`src/rtl/clock_pkg.sv`:
```
// clock_pkg
//   Shared definitions for the digital clock timekeeping core.
//   Contents:
//     mode_t        : set-mode encodings (MODE_RUN, MODE_SET_HR, MODE_SET_MIN)
//     *_MAX         : field limits for seconds, minutes and both hour formats
//     clog2         : register width needed to count 0..value-1 (minimum 1)
//     to_bcd8       : converts a 0..99 integer constant to packed two-digit BCD
package clock_pkg;

  typedef enum logic [1:0] {
    MODE_RUN     = 2'd0,
    MODE_SET_HR  = 2'd1,
    MODE_SET_MIN = 2'd2
  } mode_t;

  localparam int SEC_MAX  = 59;
  localparam int MIN_MAX  = 59;
  localparam int HR24_MAX = 23;
  localparam int HR12_MAX = 12;

  function automatic int clog2(input longint value);
    int width;
    width = 1;
    while ((longint'(1) << width) < value) width++;
    return width;
  endfunction

  function automatic logic [7:0] to_bcd8(input int value);
    return {4'(value / 10), 4'(value % 10)};
  endfunction

endpackage

```
`src/rtl/bcd_mod_counter.sv`:
```
// bcd_mod_counter
//   Two-digit BCD counter that counts 00..MAX and wraps back to 00.
//   Ports:
//     clk_in  in   1  clock, rising edge
//     rst_n   in   1  synchronous active-low reset
//     clr     in   1  synchronous clear to 00 (dominates inc)
//     inc     in   1  advance by one
//     value   out  8  {tens, ones} BCD
//     carry   out  1  high in the cycle an inc wraps MAX -> 00
//   Parameter MAX: terminal value as a decimal integer (e.g. 59).
module bcd_mod_counter
  import clock_pkg::*;
#(
  parameter int MAX = 59
) (
  input  logic       clk_in,
  input  logic       rst_n,
  input  logic       clr,
  input  logic       inc,
  output logic [7:0] value,
  output logic       carry
);

  localparam logic [7:0] MAX_BCD = to_bcd8(MAX);

  logic at_max;

  assign at_max = (value == MAX_BCD);

  // Carry is combinational so a whole chain of wraps lands on one edge.
  assign carry = inc && !clr && at_max;

  always_ff @(posedge clk_in) begin
    if (!rst_n) begin
      value <= 8'h00;
    end else if (clr) begin
      value <= 8'h00;
    end else if (inc) begin
      if (at_max) begin
        value <= 8'h00;
      end else if (value[3:0] == 4'd9) begin
        value <= {value[7:4] + 4'd1, 4'd0};
      end else begin
        value <= {value[7:4], value[3:0] + 4'd1};
      end
    end
  end

endmodule

```
`src/rtl/bcd_time_counter.sv`:
```
// bcd_time_counter
//   Timekeeping core: divides the board clock to a tick, keeps HH:MM:SS in
//   BCD and lets the user set hours/minutes with a mode and an inc button.
//   Ports:
//     clk_in    in   1  board clock
//     rst_n     in   1  synchronous active-low reset
//     btn_mode  in   1  debounced level; rising edge steps RUN->SET_HR->SET_MIN->RUN
//     btn_inc   in   1  debounced level; rising edge increments the field being set
//     d3..d0    out  4  hours tens/ones, minutes tens/ones (BCD)
//     sec_bcd   out  8  seconds {tens, ones} BCD
//     tick      out  1  one-cycle pulse per prescaler wrap
//     colon     out  1  high during the first half of each tick period
//     mode      out  2  current mode_t
//     pm        out  1  PM flag (12 h build only, otherwise 0)
//   Build option: define TWELVE_HOUR_EN for the 12 h hours path with pm flag.
module bcd_time_counter
  import clock_pkg::*;
#(
  parameter int INPUT_FREQ = 50000000,
  parameter int TICK_HZ    = 1
) (
  input  logic       clk_in,
  input  logic       rst_n,
  input  logic       btn_mode,
  input  logic       btn_inc,
  output logic [3:0] d3,
  output logic [3:0] d2,
  output logic [3:0] d1,
  output logic [3:0] d0,
  output logic [7:0] sec_bcd,
  output logic       tick,
  output logic       colon,
  output logic [1:0] mode,
  output logic       pm
);

  localparam int TC = INPUT_FREQ / TICK_HZ - 1;
  localparam int PW = clog2(longint'(TC) + 1);
  localparam logic [PW-1:0] TC_W   = PW'(TC);
  localparam logic [PW-1:0] HALF_W = PW'((TC + 1) / 2);

`ifdef TWELVE_HOUR_EN
  localparam bit TWELVE = 1'b1;
`else
  localparam bit TWELVE = 1'b0;
`endif

  mode_t         state, state_next;
  logic [PW-1:0] presc;
  logic          btn_mode_q, btn_inc_q;
  logic          mode_edge, inc_edge, inc_ok;
  logic          tick_evt, hold_clr;
  logic          sec_carry, min_carry;
  logic          min_inc, hr_inc;
  logic [7:0]    min_bcd, hr_bcd;

  // Button edge registers: one pulse per press, however long it is held.
  always_ff @(posedge clk_in) begin
    if (!rst_n) begin
      btn_mode_q <= 1'b0;
      btn_inc_q  <= 1'b0;
    end else begin
      btn_mode_q <= btn_mode;
      btn_inc_q  <= btn_inc;
    end
  end

  assign mode_edge = btn_mode && !btn_mode_q;
  assign inc_edge  = btn_inc && !btn_inc_q;
  // A simultaneous mode step swallows the increment.
  assign inc_ok    = inc_edge && !mode_edge;

  // Mode state register.
  always_ff @(posedge clk_in) begin
    if (!rst_n) state <= MODE_RUN;
    else        state <= state_next;
  end

  // Mode sequencing on each btn_mode edge.
  always_comb begin
    state_next = state;
    if (mode_edge) begin
      case (state)
        MODE_RUN:    state_next = MODE_SET_HR;
        MODE_SET_HR: state_next = MODE_SET_MIN;
        default:     state_next = MODE_RUN;
      endcase
    end
  end

  // Leaving RUN (or being in a SET mode) pins the prescaler and seconds at 0,
  // so returning to RUN restarts a full tick period.
  assign hold_clr = (state != MODE_RUN) || mode_edge;
  assign tick_evt = !hold_clr && (presc == TC_W);

  // Prescaler and registered tick pulse.
  always_ff @(posedge clk_in) begin
    if (!rst_n) begin
      presc <= '0;
      tick  <= 1'b0;
    end else begin
      tick <= tick_evt;
      if (hold_clr || presc == TC_W) presc <= '0;
      else                           presc <= presc + PW'(1);
    end
  end

  assign colon = (presc < HALF_W);

  assign min_inc = (tick_evt && sec_carry) || (state == MODE_SET_MIN && inc_ok);
  assign hr_inc  = (tick_evt && min_carry) || (state == MODE_SET_HR && inc_ok);

  bcd_mod_counter #(.MAX(SEC_MAX)) u_sec (
    .clk_in (clk_in),
    .rst_n  (rst_n),
    .clr    (hold_clr),
    .inc    (tick_evt),
    .value  (sec_bcd),
    .carry  (sec_carry)
  );

  bcd_mod_counter #(.MAX(MIN_MAX)) u_min (
    .clk_in (clk_in),
    .rst_n  (rst_n),
    .clr    (1'b0),
    .inc    (min_inc),
    .value  (min_bcd),
    .carry  (min_carry)
  );

  generate
    if (TWELVE) begin : g_hr12
      logic pm_q;

      // 12 h sequence 12,01..11 with pm flipping on every 11 -> 12 step.
      always_ff @(posedge clk_in) begin
        if (!rst_n) begin
          hr_bcd <= to_bcd8(HR12_MAX);
          pm_q   <= 1'b0;
        end else if (hr_inc) begin
          if (hr_bcd == to_bcd8(HR12_MAX)) begin
            hr_bcd <= 8'h01;
          end else if (hr_bcd == to_bcd8(HR12_MAX - 1)) begin
            hr_bcd <= to_bcd8(HR12_MAX);
            pm_q   <= !pm_q;
          end else if (hr_bcd[3:0] == 4'd9) begin
            hr_bcd <= 8'h10;
          end else begin
            hr_bcd <= {hr_bcd[7:4], hr_bcd[3:0] + 4'd1};
          end
        end
      end

      assign pm = pm_q;
    end else begin : g_hr24
      logic day_wrap;

      bcd_mod_counter #(.MAX(HR24_MAX)) u_hr (
        .clk_in (clk_in),
        .rst_n  (rst_n),
        .clr    (1'b0),
        .inc    (hr_inc),
        .value  (hr_bcd),
        .carry  (day_wrap)
      );

      // The day rollover has no consumer in the 24 h build; pm stays 0.
      assign pm = day_wrap & 1'b0;
    end
  endgenerate

  assign d3   = hr_bcd[7:4];
  assign d2   = hr_bcd[3:0];
  assign d1   = min_bcd[7:4];
  assign d0   = min_bcd[3:0];
  assign mode = state;

endmodule
```
`config.mk`:
```
export PLATFORM = asap7
export DESIGN_NAME = bcd_time_counter
export DESIGN_NICKNAME = d
export VERILOG_FILES = /design/src/rtl/clock_pkg.sv /design/src/rtl/bcd_mod_counter.sv /design/src/rtl/bcd_time_counter.sv
export SDC_FILE = /design/constraint.sdc
export NUM_CORES = 1
export LEC_CHECK = 0
export BUFFER_PORTS_ARGS = -buffer_cell BUFx4_ASAP7_75t_R
export CAP_MARGIN = 20
export CORE_ASPECT_RATIO = 0.5
export CORE_UTILIZATION = 40
export CORNER = WC
export CTS_CLUSTER_DIAMETER = 10
export DETAILED_ROUTE_END_ITERATION = 6
export PLACE_DENSITY = 0.69
export SYNTH_ARGS = -nofsm -noshare
export SYNTH_HDL_FRONTEND = slang
export SYNTH_SLANG_ARGS = --single-unit
```
`constraint.sdc`:
```
# times in ps, capacitances in fF
create_clock -name clk_in -period 1164 [get_ports clk_in]
set_input_delay 174.6 -clock clk_in [delete_from_list [all_inputs] [get_ports clk_in]]
set_output_delay 174.6 -clock clk_in [all_outputs]
set_load 10 [all_outputs]
```
# == After elaboration in Yosys (flattened, before gate mapping) ==
# Index checks and enable logic that the tools add are counted.
# word_totals
register_bits,55
out_inout_bits,29
wordCells,65
# op_classes
n_addsub,7
order_cmp,1
eq_ne,9
mux,7
n_bitwise,1
reduce_logical,29
# ops
operator,count
$mux 8,6
$add 26x1->26 const B,1
$eq 26x26->1 const B,1
$lt 26x25->1 const B,1
$add 4x1->4 const B,6
$eq 8x7->1 const B,2
$eq 4x4->1 const B,3
$logic_and 1x1->1,11
$eq 8x6->1 const B,1
$reduce_bool 2->1,4
$reduce_and 2->1,3
$logic_not 1->1,4
$logic_or 1x1->1,4
$pmux 2 s2,1
$reduce_or 2->1,2
$eq 2x1->1 const B,1
$eq 2x2->1 const B,1
$logic_not 2->1,1
$not 1->1,1

# == Logic depth before layout (Yosys ltp) ==
# Gate-level depths: netlist of the first run.
# logic_depth
depth_word,13
mapped_depth,9
depth_no_buf,6

# == Cells and area by module ==
# From an unflattened synthesis of the first run, not the netlist that was laid out.
# hier_totals
cells_unflattened,322
hier_area_um2,40.445
# modules_own_cells
mod,instances,cells_per_inst,area_per_inst_um2,seq_area_each_um2
bcd_time_counter,1,155,20.776,9.040
bcd_mod_counter (u_min ...),2,54,6.328,2.333
bcd_mod_counter (g_hr24.u_hr),1,59,7.013,2.333

# == Worst setup path before layout of the first run ==
# No wires, ideal clock.
# synth_path
path_type,register to register
startpoint,reg presc[0]
endpoint,reg presc[23]
setup_time_ps,29.2
arrival_time_ps,549.2
slack_ps,585.7
path_stages_with_launch,10
path_buffers,3
period_less_slack_ps,578.3
path_cell_list,DFFHQNx1 > OR5x1 > BUFx6f > OR5x1 > BUFx6f > OR5x1 > BUFx3 > OR4x1 > NAND2x1 > AND3x2
# synth_between
elab_chain_len,3
# synth_rtl
element,line,source
start: declaration,bcd_time_counter.sv:49,logic [PW-1:0] presc;
start signal: assignment,bcd_time_counter.sv:104,else presc <= presc + PW'(1);
"parallel branches: the longest is 3 deep, another holds $add 26x1->26",--,
# Parallel ways; which one is timed is not known.
# A chain may end at the register's enable or synchronous reset.

# == Final worst setup path of the first run ==
# layout_path
startpoint,reg presc[13]
endpoint,out colon
# layout_between
elab_chain_len,1
# layout_rtl
element,line,source
$lt 26x25->1,bcd_time_counter.sv:108,assign colon = (presc < HALF_W);
end: declaration,bcd_time_counter.sv:32,"output logic colon,"
# No other way between the ends.

==> metrics.cfg, run 1 <==
[synthesis]
synth_seq_cells = 55
yosysSeqAreaShare = 0.3868
synthSimpleGateAreaFrac = 0.3699
synth.distinct_cells = 32
synth-xor-area-share = 0.03516
synth_area_leaders = DFFHQNx1 (39%), AND3x1 (7.0%), NAND2x1 (5.7%)
synth-compound-area-share = 0.1340
yosysMostFrequentCell = DFFHQNx1
avgSynthCellArea_sq_um = 0.1238
synth_top_area_cell = DFFHQNx1
synth_nets = 339
yosysWarnings = 1
netlist_instances = 335
synth.top_cells.by_count = DFFHQNx1 (55), INVx1 (39), AND3x1 (33), NAND2x1 (27), AND2x2 (22)
synth_ff_type = DFFHQNx1
syn_area_sq_um = 41.47
synthAdderAreaFrac = 0
synth_top_area_share = 0.3868
synth_comb_area_leader = simple AND/OR/NAND/NOR gates
async_reset_ff_frac = 0

[routing]
drt_iter0_drc = 36
final_antenna_net_count = 0
drcViolationCount = 0
wl_m3_um = 365
highest_layer = M5
wl_m2_um = 304
wl_um = 740
route.m4.wl_um = 45
drt_first_pass_iters = 4
vias_per_cell = 7.276
vias = 2983
wl_per_cell_um = 1.805

[placement]
placed_area_sq_um = 44.82
globalplace.congestion = 0.5561
hpwl_um = 541.6
placed_cells = 402
portBuffers = 31

[clock_network]
cts-root-buf = BUFx4
max-clock-path-buffers = 2
cts_tree = built
insertion_delay_ps = 89
clk_pin_slew_ps = 49
postCtsSetupRepairBufs = 0
cts-htree-levels = 2
post_cts_resized = 0
numCtsBuffers = 5
clock_sinks = 55
ctsHoldBuffers = 0

[floorplan]
chipWidth_um = 16.40
dieArea_sq_um = 150.8
die_height_um = 9.199
row_count = 26
start_util = 0.4112
coreArea_sq_um = 100.8
io_pins = 33

[final_layout]
final_area_sq_um = 45.62
final_nets = 361
drive_gt1_frac = 0.2849
area_delta_synth_final_pct = 10.02
stdcell_count = 410
antennaDiodeCount = 0

[run]
cap_violations = 0

[worst_setup_path]
cp-start-kind = register
crit_type = register to primary output
endpoint_kind = primary output
arrival_ps = 511
required_ps = 989
cp_max_fo = 6

[power_and_ir_drop]
peakVddDrop_mv = 0.4294
p_per_area_nw_per_um2 = 1578
leakagePower_nw = 644.0

[sta]
fmax_mhz = 1459
skew_ps = 7.366
rsz0062_at_grt = false
min_period_ps = 685.5
finalSetupViolCount = 0
hold_viol_final = 0
worstMarginPinSlew_ps = 159.1
finalCritPeriodShare = 0.5890
slew_violations = 0
slew-limit-headroom = 0.5028
holdWs_ps = 99.84
fin_tns_setup_ps = 0

[grt]
grt_max_degree = 35
grt_overflow = 0
grt_pass1_vias = 2796
grt_pass1_wl_um = 1233
track_usage = 0.06069

[worst_hold_path]
hold_class = register to register

[outcome]
outcome = finished clean

-- worst paths after layout --
kind,startpoint,end,slack (ps),cells after the start
setup / recovery,presc[13]$_SDFF_PP0_,colon,478,7
hold / removal,presc[4]$_SDFF_PP0_,presc[4]$_SDFF_PP0_,100,2
setup reg to reg,presc[0]$_SDFF_PP0_,presc[23]$_SDFF_PP0_,543,6
hold reg to reg,presc[4]$_SDFF_PP0_,presc[4]$_SDFF_PP0_,100,2
-- power breakdown --
part / switching, mW / internal [mW] / total (mW)
Combinational: 0.00279 / 0.00151 / 0.00479
Sequential: 0.000475 / 0.0441 / 0.0447
Clock: 0.0150 / 0.00745 / 0.0225
-- layout make-up --
type	instances	area [sq um]
Inverter	39	1.706
Sequential cell	55	16.04
Multi-Input combinational cell	224	22.35
Clock buffer	5	0.5103
Tap cell	52	1.516
Fill cell	471	55.21
Tie cell	1	0.04374
Clock inverter	3	0.2916
Timing Repair Buffer	31	3.164
-- critical path, stage by stage (launching register included) --
cell and delay, ps:
DFFHQNx1 113, OR4x1 90, AO21x1 42, AO21x1 31
AO21x1 32, AO21x1 31, AND2x2 29, BUFx4 54
-- cell usage in the layout (no fill, tap or decap), types with 4 or more instances in the layout --
master    instances
OR3x1            17
AND4x1           19
NOR2x1            6
AND2x2           22
AO21x1           17
AND3x1           33
AND5x1           11
XNOR2x2           4
INVx1            39
OR5x1             6
XOR2x2            4
OR2x2            12
OA211x2           5
OA21x2           12
BUFx4            36
NAND2x1          27
DFFHQNx1         55
OAI21x1           7
OR4x1             9
-- through the flow --
step | util | setup WS, ps | power (mW)
2_1_floorplan | - | 585.7 | 0.05073
3_3_place_gp | 0.4445 | 559.0 | 0.05136
3_5_place_dp | 0.4445 | 550.8 | 0.05141
4_1_cts | 0.4524 | 476.7 | 0.07237
5_1_grt | 0.4524 | 462.6 | 0.07399
6_report | 0.4524 | 478.5 | 0.07200
-- routing by layer --
layer | track usage | vias up
M1 | - | 1220
M2 | 0.1404 | 1596
M3 | 0.1191 | 137
M4 | 0.01499 | 30
M5 | 0.02005 | 0
M6 | 0 | 0
M7 | 0 | -
-- cell families after synthesis --
group | Yosys count
AND/OR/NAND/NOR | 164
flip-flops | 55
other | 1
XOR/XNOR | 9
AO/OA/AOI/OAI | 51
buffers and inverters | 55
-- flip-flops by register name, indices dropped and copies added (netlist names) --
register,flops
presc,26
g_hr24.u_hr.value,8
u_min.value,8
u_sec.value,8
mode,2
btn_inc_q,1
btn_mode_q,1
tick,1
Note: power is estimated with default switching activity, not from simulation.
==> inputs of run 2 (changes only) <==
--- a/config.mk
+++ b/config.mk
@@ -12,7 +12,7 @@
 export CORNER = WC
 export CTS_CLUSTER_DIAMETER = 10
 export DETAILED_ROUTE_END_ITERATION = 6
-export PLACE_DENSITY = 0.69
+export PLACE_DENSITY = 0.71
 export SYNTH_ARGS = -nofsm -noshare
 export SYNTH_HDL_FRONTEND = slang
 export SYNTH_SLANG_ARGS = --single-unit
==> constraint.sdc (replaced) <==
# times in ps, capacitances in fF
create_clock -name clk_in -period 555 [get_ports clk_in]
set_input_delay 83.25 -clock clk_in [delete_from_list [all_inputs] [get_ports clk_in]]
set_output_delay 83.25 -clock clk_in [all_outputs]
set_load 10 [all_outputs]
==> run 2 against run 1 <==
  * Critical endpoint unchanged
  * Total power rose by 110%
  * Sequential power increased by 110%
  * Cell count is 3.4% higher
  * Critical path depth unchanged
  * First-iteration DRC count is 72% higher
  * Largest cell class unchanged
  * Highest routed layer unchanged
  * Combinational power is 110% higher
  * Sequential share of layout area is 0.79 points lower
==> metrics.cfg, run 2 (synthesis results as in run 1) <==
[routing]
vias = 3010
vias_per_cell = 7.099
final_antenna_net_count = 0
drt_iter0_drc = 62
drt_first_pass_iters = 3
drcViolationCount = 0
wl_um = 724
wl_per_cell_um = 1.708

[final_layout]
largest_reg_flops = 26
final_nets = 375
post-route-util = 0.4628
final_cell_mix = DFFHQNx1 (55), INVx1 (39), BUFx4 (35)
antennaDiodeCount = 0
regMostFlops = presc
layout_commonest_cell = DFFHQNx1
fillers = 504
area_delta_synth_final_pct = 12.55
drive_gt1_frac = 0.3118
final_area_sq_um = 46.67

[grt]
grt_pass1_wl_um = 1214
track_usage = 0.06000
grt_overflow = 0
grt_pass1_vias = 2791
grt_max_degree = 35

[sta]
min_period_ps = 530.9
worstMarginPinSlew_ps = 91.15
finalSetupViolCount = 0
holdWs_ps = 37.16
fmax_mhz = 1884
rsz0062_at_grt = false
slew-limit-headroom = 0.7152
fin_tns_setup_ps = 0
finalCritPeriodShare = 0.9566
slew_violations = 0
skew_ps = 6.787
hold_viol_final = 0

[clock_network]
cts_tree = built
cts-root-buf = BUFx4
insertion_delay_ps = 86
clk_pin_slew_ps = 44
cts-htree-levels = 2
ctsHoldBuffers = 0
clock_sinks = 55
numCtsBuffers = 5
max-clock-path-buffers = 2

[floorplan]
chipWidth_um = 16.40
io_pins = 33
start_util = 0.4112
coreArea_sq_um = 100.8
row_count = 26
die_height_um = 9.199
dieArea_sq_um = 150.8

[worst_setup_path]
crit_type = register to primary output
critPathSlowestCell = DFFHQNx1
slowest_delay_ps = 93
critical-path-top-delay-family = compound AO/OA/AOI/OAI gates
arrival_ps = 448
crit_chain = OR4x1 > AO21x1 > AO21x1 > AO21x1 > AO21x1 > AND2x2 > BUFx4f
cp-start-kind = register
endpoint_kind = primary output
rrSetupSlack_ps = 28
required_ps = 472
cp_max_fo = 3
path_common_cell = AO21x1
critPathBufInv = 1

[placement]
placed_area_sq_um = 45.55
globalplace.congestion = 0.5598
portBuffers = 31
hpwl_um = 536.4

[power_and_ir_drop]
p_per_area_nw_per_um2 = 3237
leakagePower_nw = 665.9
peakVddDrop_mv = 1.081

[run]
cap_violations = 0

[worst_hold_path]
hold_class = primary input to register

[outcome]
outcome = finished clean

[run 2: worst register-to-register path, stage delays in order (launching register included)]
cell and delay [ps]:
DFFHQNx1 98, OR5x1 80, BUFx2 50, NOR2x1 38, AND5x1 79, AO21x1 64, AND5x1 69, OA21x2 32
[run 2: worst paths after layout]
check	start	to	cells after the start
max	presc[14]$_SDFF_PP0_	colon	7
min	btn_mode	btn_mode_q$_SDFF_PN0_	2
max reg2reg	presc[2]$_SDFF_PP0_	u_min.value[6]$_SDFFE_PN0P_	7
min reg2reg	presc[4]$_SDFF_PP0_	presc[4]$_SDFF_PP0_	2
[run 2: metal layers]
metal | wire length, um | GRT usage | up-vias
M1 | - | - | 1248
M2 | 308 | 0.1457 | 1602
M3 | 351 | 0.1128 | 131
M4 | 45 | 0.01683 | 29
M5 | 19 | 0.01648 | 0
M6 | 0 | 0 | 0
M7 | 0 | 0 | -
[run 2: what timing repair did]
action	in CTS	in global routing
setup buffers	3	1
setup endpoints to repair	1	1
resized for setup	0	1
[run 2: final cells by class]
cell class | count | area [sq um] | area share
sequential | 55 | 16.04 | 0.3436
timing repair buffer | 45 | 4.199 | 0.08997
tap | 52 | 1.516 | 0.03249
multi-input combinational | 224 | 22.35 | 0.4789
tie | 1 | 0.04374 | 0.0009372
clock buffer | 8 | 0.8165 | 0.01749
inverter | 39 | 1.706 | 0.03655
[run 2: power by group]
group          switching [mW]  internal, mW  total (mW)
Clock                  0.0282        0.0193      0.0475
Combinational         0.00608       0.00357      0.0102
Sequential           0.000783        0.0925      0.0934
Total                  0.0351         0.115       0.151
[run 2: metrics by stage]
| stage | cells | setup WS [ps] | total power [mW] |
|---|---|---|---|
| 3_5_place_dp | 412 | 33.41 | 0.1077 |
| 4_1_cts | 423 | 2.929 | 0.1516 |
| 6_report | 424 | 24.08 | 0.1511 |
| 3_3_place_gp | 412 | 37.72 | 0.1077 |
| 5_1_grt | 424 | 8.585 | 0.1548 |
| 2_1_floorplan | 335 | -23.35 | 0.1058 |
==> inputs of run 3 (changes only) <==
==> constraint.sdc (replaced) <==
# times in ps, capacitances in fF
create_clock -name clk_in -period 555 [get_ports clk_in]
set_input_delay 0 -clock clk_in [delete_from_list [all_inputs] [get_ports clk_in]]
set_output_delay 0 -clock clk_in [all_outputs]
set_load 10 [all_outputs]
==> run 3 against run 2 <==
  * Utilization grew 0.43 points
  * Via count grew 1.4%
  * Non-clock buffer count grew 2
  * Global-route usage shrank 0.089 points
  * Cell count grew 0.47%
  * Register-to-register slack lost 5 ps
  * Sequential power is essentially flat
==> metrics.cfg, run 3 (synthesis results as in run 1) <==
[outcome]
outcome = finished clean

[floorplan]
row_count = 26
coreArea_sq_um = 100.8
dieArea_sq_um = 150.8
chipWidth_um = 16.40
start_util = 0.4112
die_height_um = 9.199
io_pins = 33

[final_layout]
antennaDiodeCount = 0
final_cell_mix = DFFHQNx1 (55), INVx1 (39), BUFx4 (36)
stdcell_count = 426
area_delta_synth_final_pct = 13.61
final_nets = 377
layout_commonest_cell = DFFHQNx1
largest_reg_flops = 26
drive_gt1_frac = 0.3155
regMostFlops = presc
post-route-util = 0.4672

[sta]
skew_ps = 6.856
finalSetupViolCount = 0
min_period_ps = 531.7
holdWs_ps = 2.217
hold_viol_final = 0
rsz0062_at_grt = false
setup_ws_ps = 23.28
slew-limit-headroom = 0.7044
finalCritPeriodShare = 0.9581
slew_violations = 0
fmax_mhz = 1881
worstMarginPinSlew_ps = 94.60

[worst_setup_path]
crit_path_start = presc[2]$_SDFF_PP0_
endpoint_kind = register
reg2reg_from = presc[2]$_SDFF_PP0_
required_ps = 622
cp-start-kind = register
arrival_ps = 599
crit_chain = OR5x1 > BUFx2 > NOR2x1 > AND5x1 > AO21x1 > AND5x1 > OA21x2
cp_max_fo = 8
critPathBufInv = 1
crit_type = register to register
rrSetupSlack_ps = 23
critical-path-top-delay-family = simple AND/OR/NAND/NOR gates
slowest_delay_ps = 99
critPathSlowestCell = DFFHQNx1
path_common_cell = AND5x1

[clock_network]
numCtsBuffers = 5
cts_tree = built
insertion_delay_ps = 86
cts-root-buf = BUFx4
clk_pin_slew_ps = 46
post_cts_resized = 0
clock_sinks = 55
cts-htree-levels = 2
max-clock-path-buffers = 2

[power_and_ir_drop]
leakagePower_nw = 672.9
totalPowerFinal_mw = 0.1636
peakVddDrop_mv = 1.045
p_per_area_nw_per_um2 = 3473

[grt]
grt_max_degree = 35
grt_pass1_vias = 2829
grt_overflow = 0
grt_pass1_wl_um = 1197
track_usage = 0.05911

[placement]
placed_cells = 411
portBuffers = 31
hpwl_um = 542
globalplace.congestion = 0.5628
dp_slack_ps = 31.59

[worst_hold_path]
hold_class = primary input to register
hp-start = btn_mode

[routing]
drcViolationCount = 0
wl_um = 723
wl_per_cell_um = 1.697
drt_first_pass_iters = 4
vias_per_cell = 7.167
vias = 3053
drt_iter0_drc = 56
final_antenna_net_count = 0

[run]
cap_violations = 0

run 3: changes by cell type in the layout (fill, tap and decap cells not counted), sizes merged:
cell | before | now
BUF | 53 | 55
run 3: worst reg2reg max path, stage delays in order, from the launching register on:
cell and delay [ps]:
DFFHQNx1 99, OR5x1 80, BUFx2 50, NOR2x1 38
AND5x1 80, AO21x1 64, AND5x1 70, OA21x2 33
run 3: through the flow:
step	cell area [sq um]	setup TNS, ps
2_1_floorplan	41.47	-26.59
3_3_place_gp	45.48	0
3_5_place_dp	45.48	0
4_1_cts	47.11	0
5_1_grt	47.11	0
6_report	47.11	0
run 3: final timing paths:
path	endpoint	depth (start not counted)
worst min register to register	presc[4]$_SDFF_PP0_	2
worst max-delay path	u_min.value[6]$_SDFFE_PN0P_	7
worst min-delay path	mode[0]$_SDFFE_PN0P_	4
worst max register to register	u_min.value[6]$_SDFFE_PN0P_	7
run 3: metal layers:
metal / vias to the layer above / part of all wire / track usage / wire length (um)
M1: 1252 / - / - / -
M2: 1617 / 0.43 / 0.1418 / 311
M3: 151 / 0.47 / 0.1122 / 343
M4: 33 / 0.064 / 0.01604 / 46
M5: 0 / 0.029 / 0.01730 / 21
M6: 0 / 0 / 0 / 0
M7: - / 0 / 0 / 0
run 3: report_power, final:
| group | leakage [nW] | internal, mW | switching, mW |
|---|---|---|---|
| registers | 139 | 0.0925 | 0.000789 |
| clock network | 21.0 | 0.0305 | 0.0289 |
| logic | 513 | 0.00405 | 0.00620 |
run 3: area by class of cell:
cell class | instances | area [sq um]
clock buffers | 8 | 1.123
repair buffers | 47 | 4.330
tie cells | 1 | 0.04374
flip-flops and latches | 55 | 16.04
multi-input cells | 224 | 22.35
inverters | 39 | 1.706
well taps | 52 | 1.516
fillers | 521 | 53.73
run 3: repair_timing:
item / in CTS / in global routing
setup buffers: 0 / 0
hold buffers: 7 / 0
hold endpoints to repair: 10 / 0
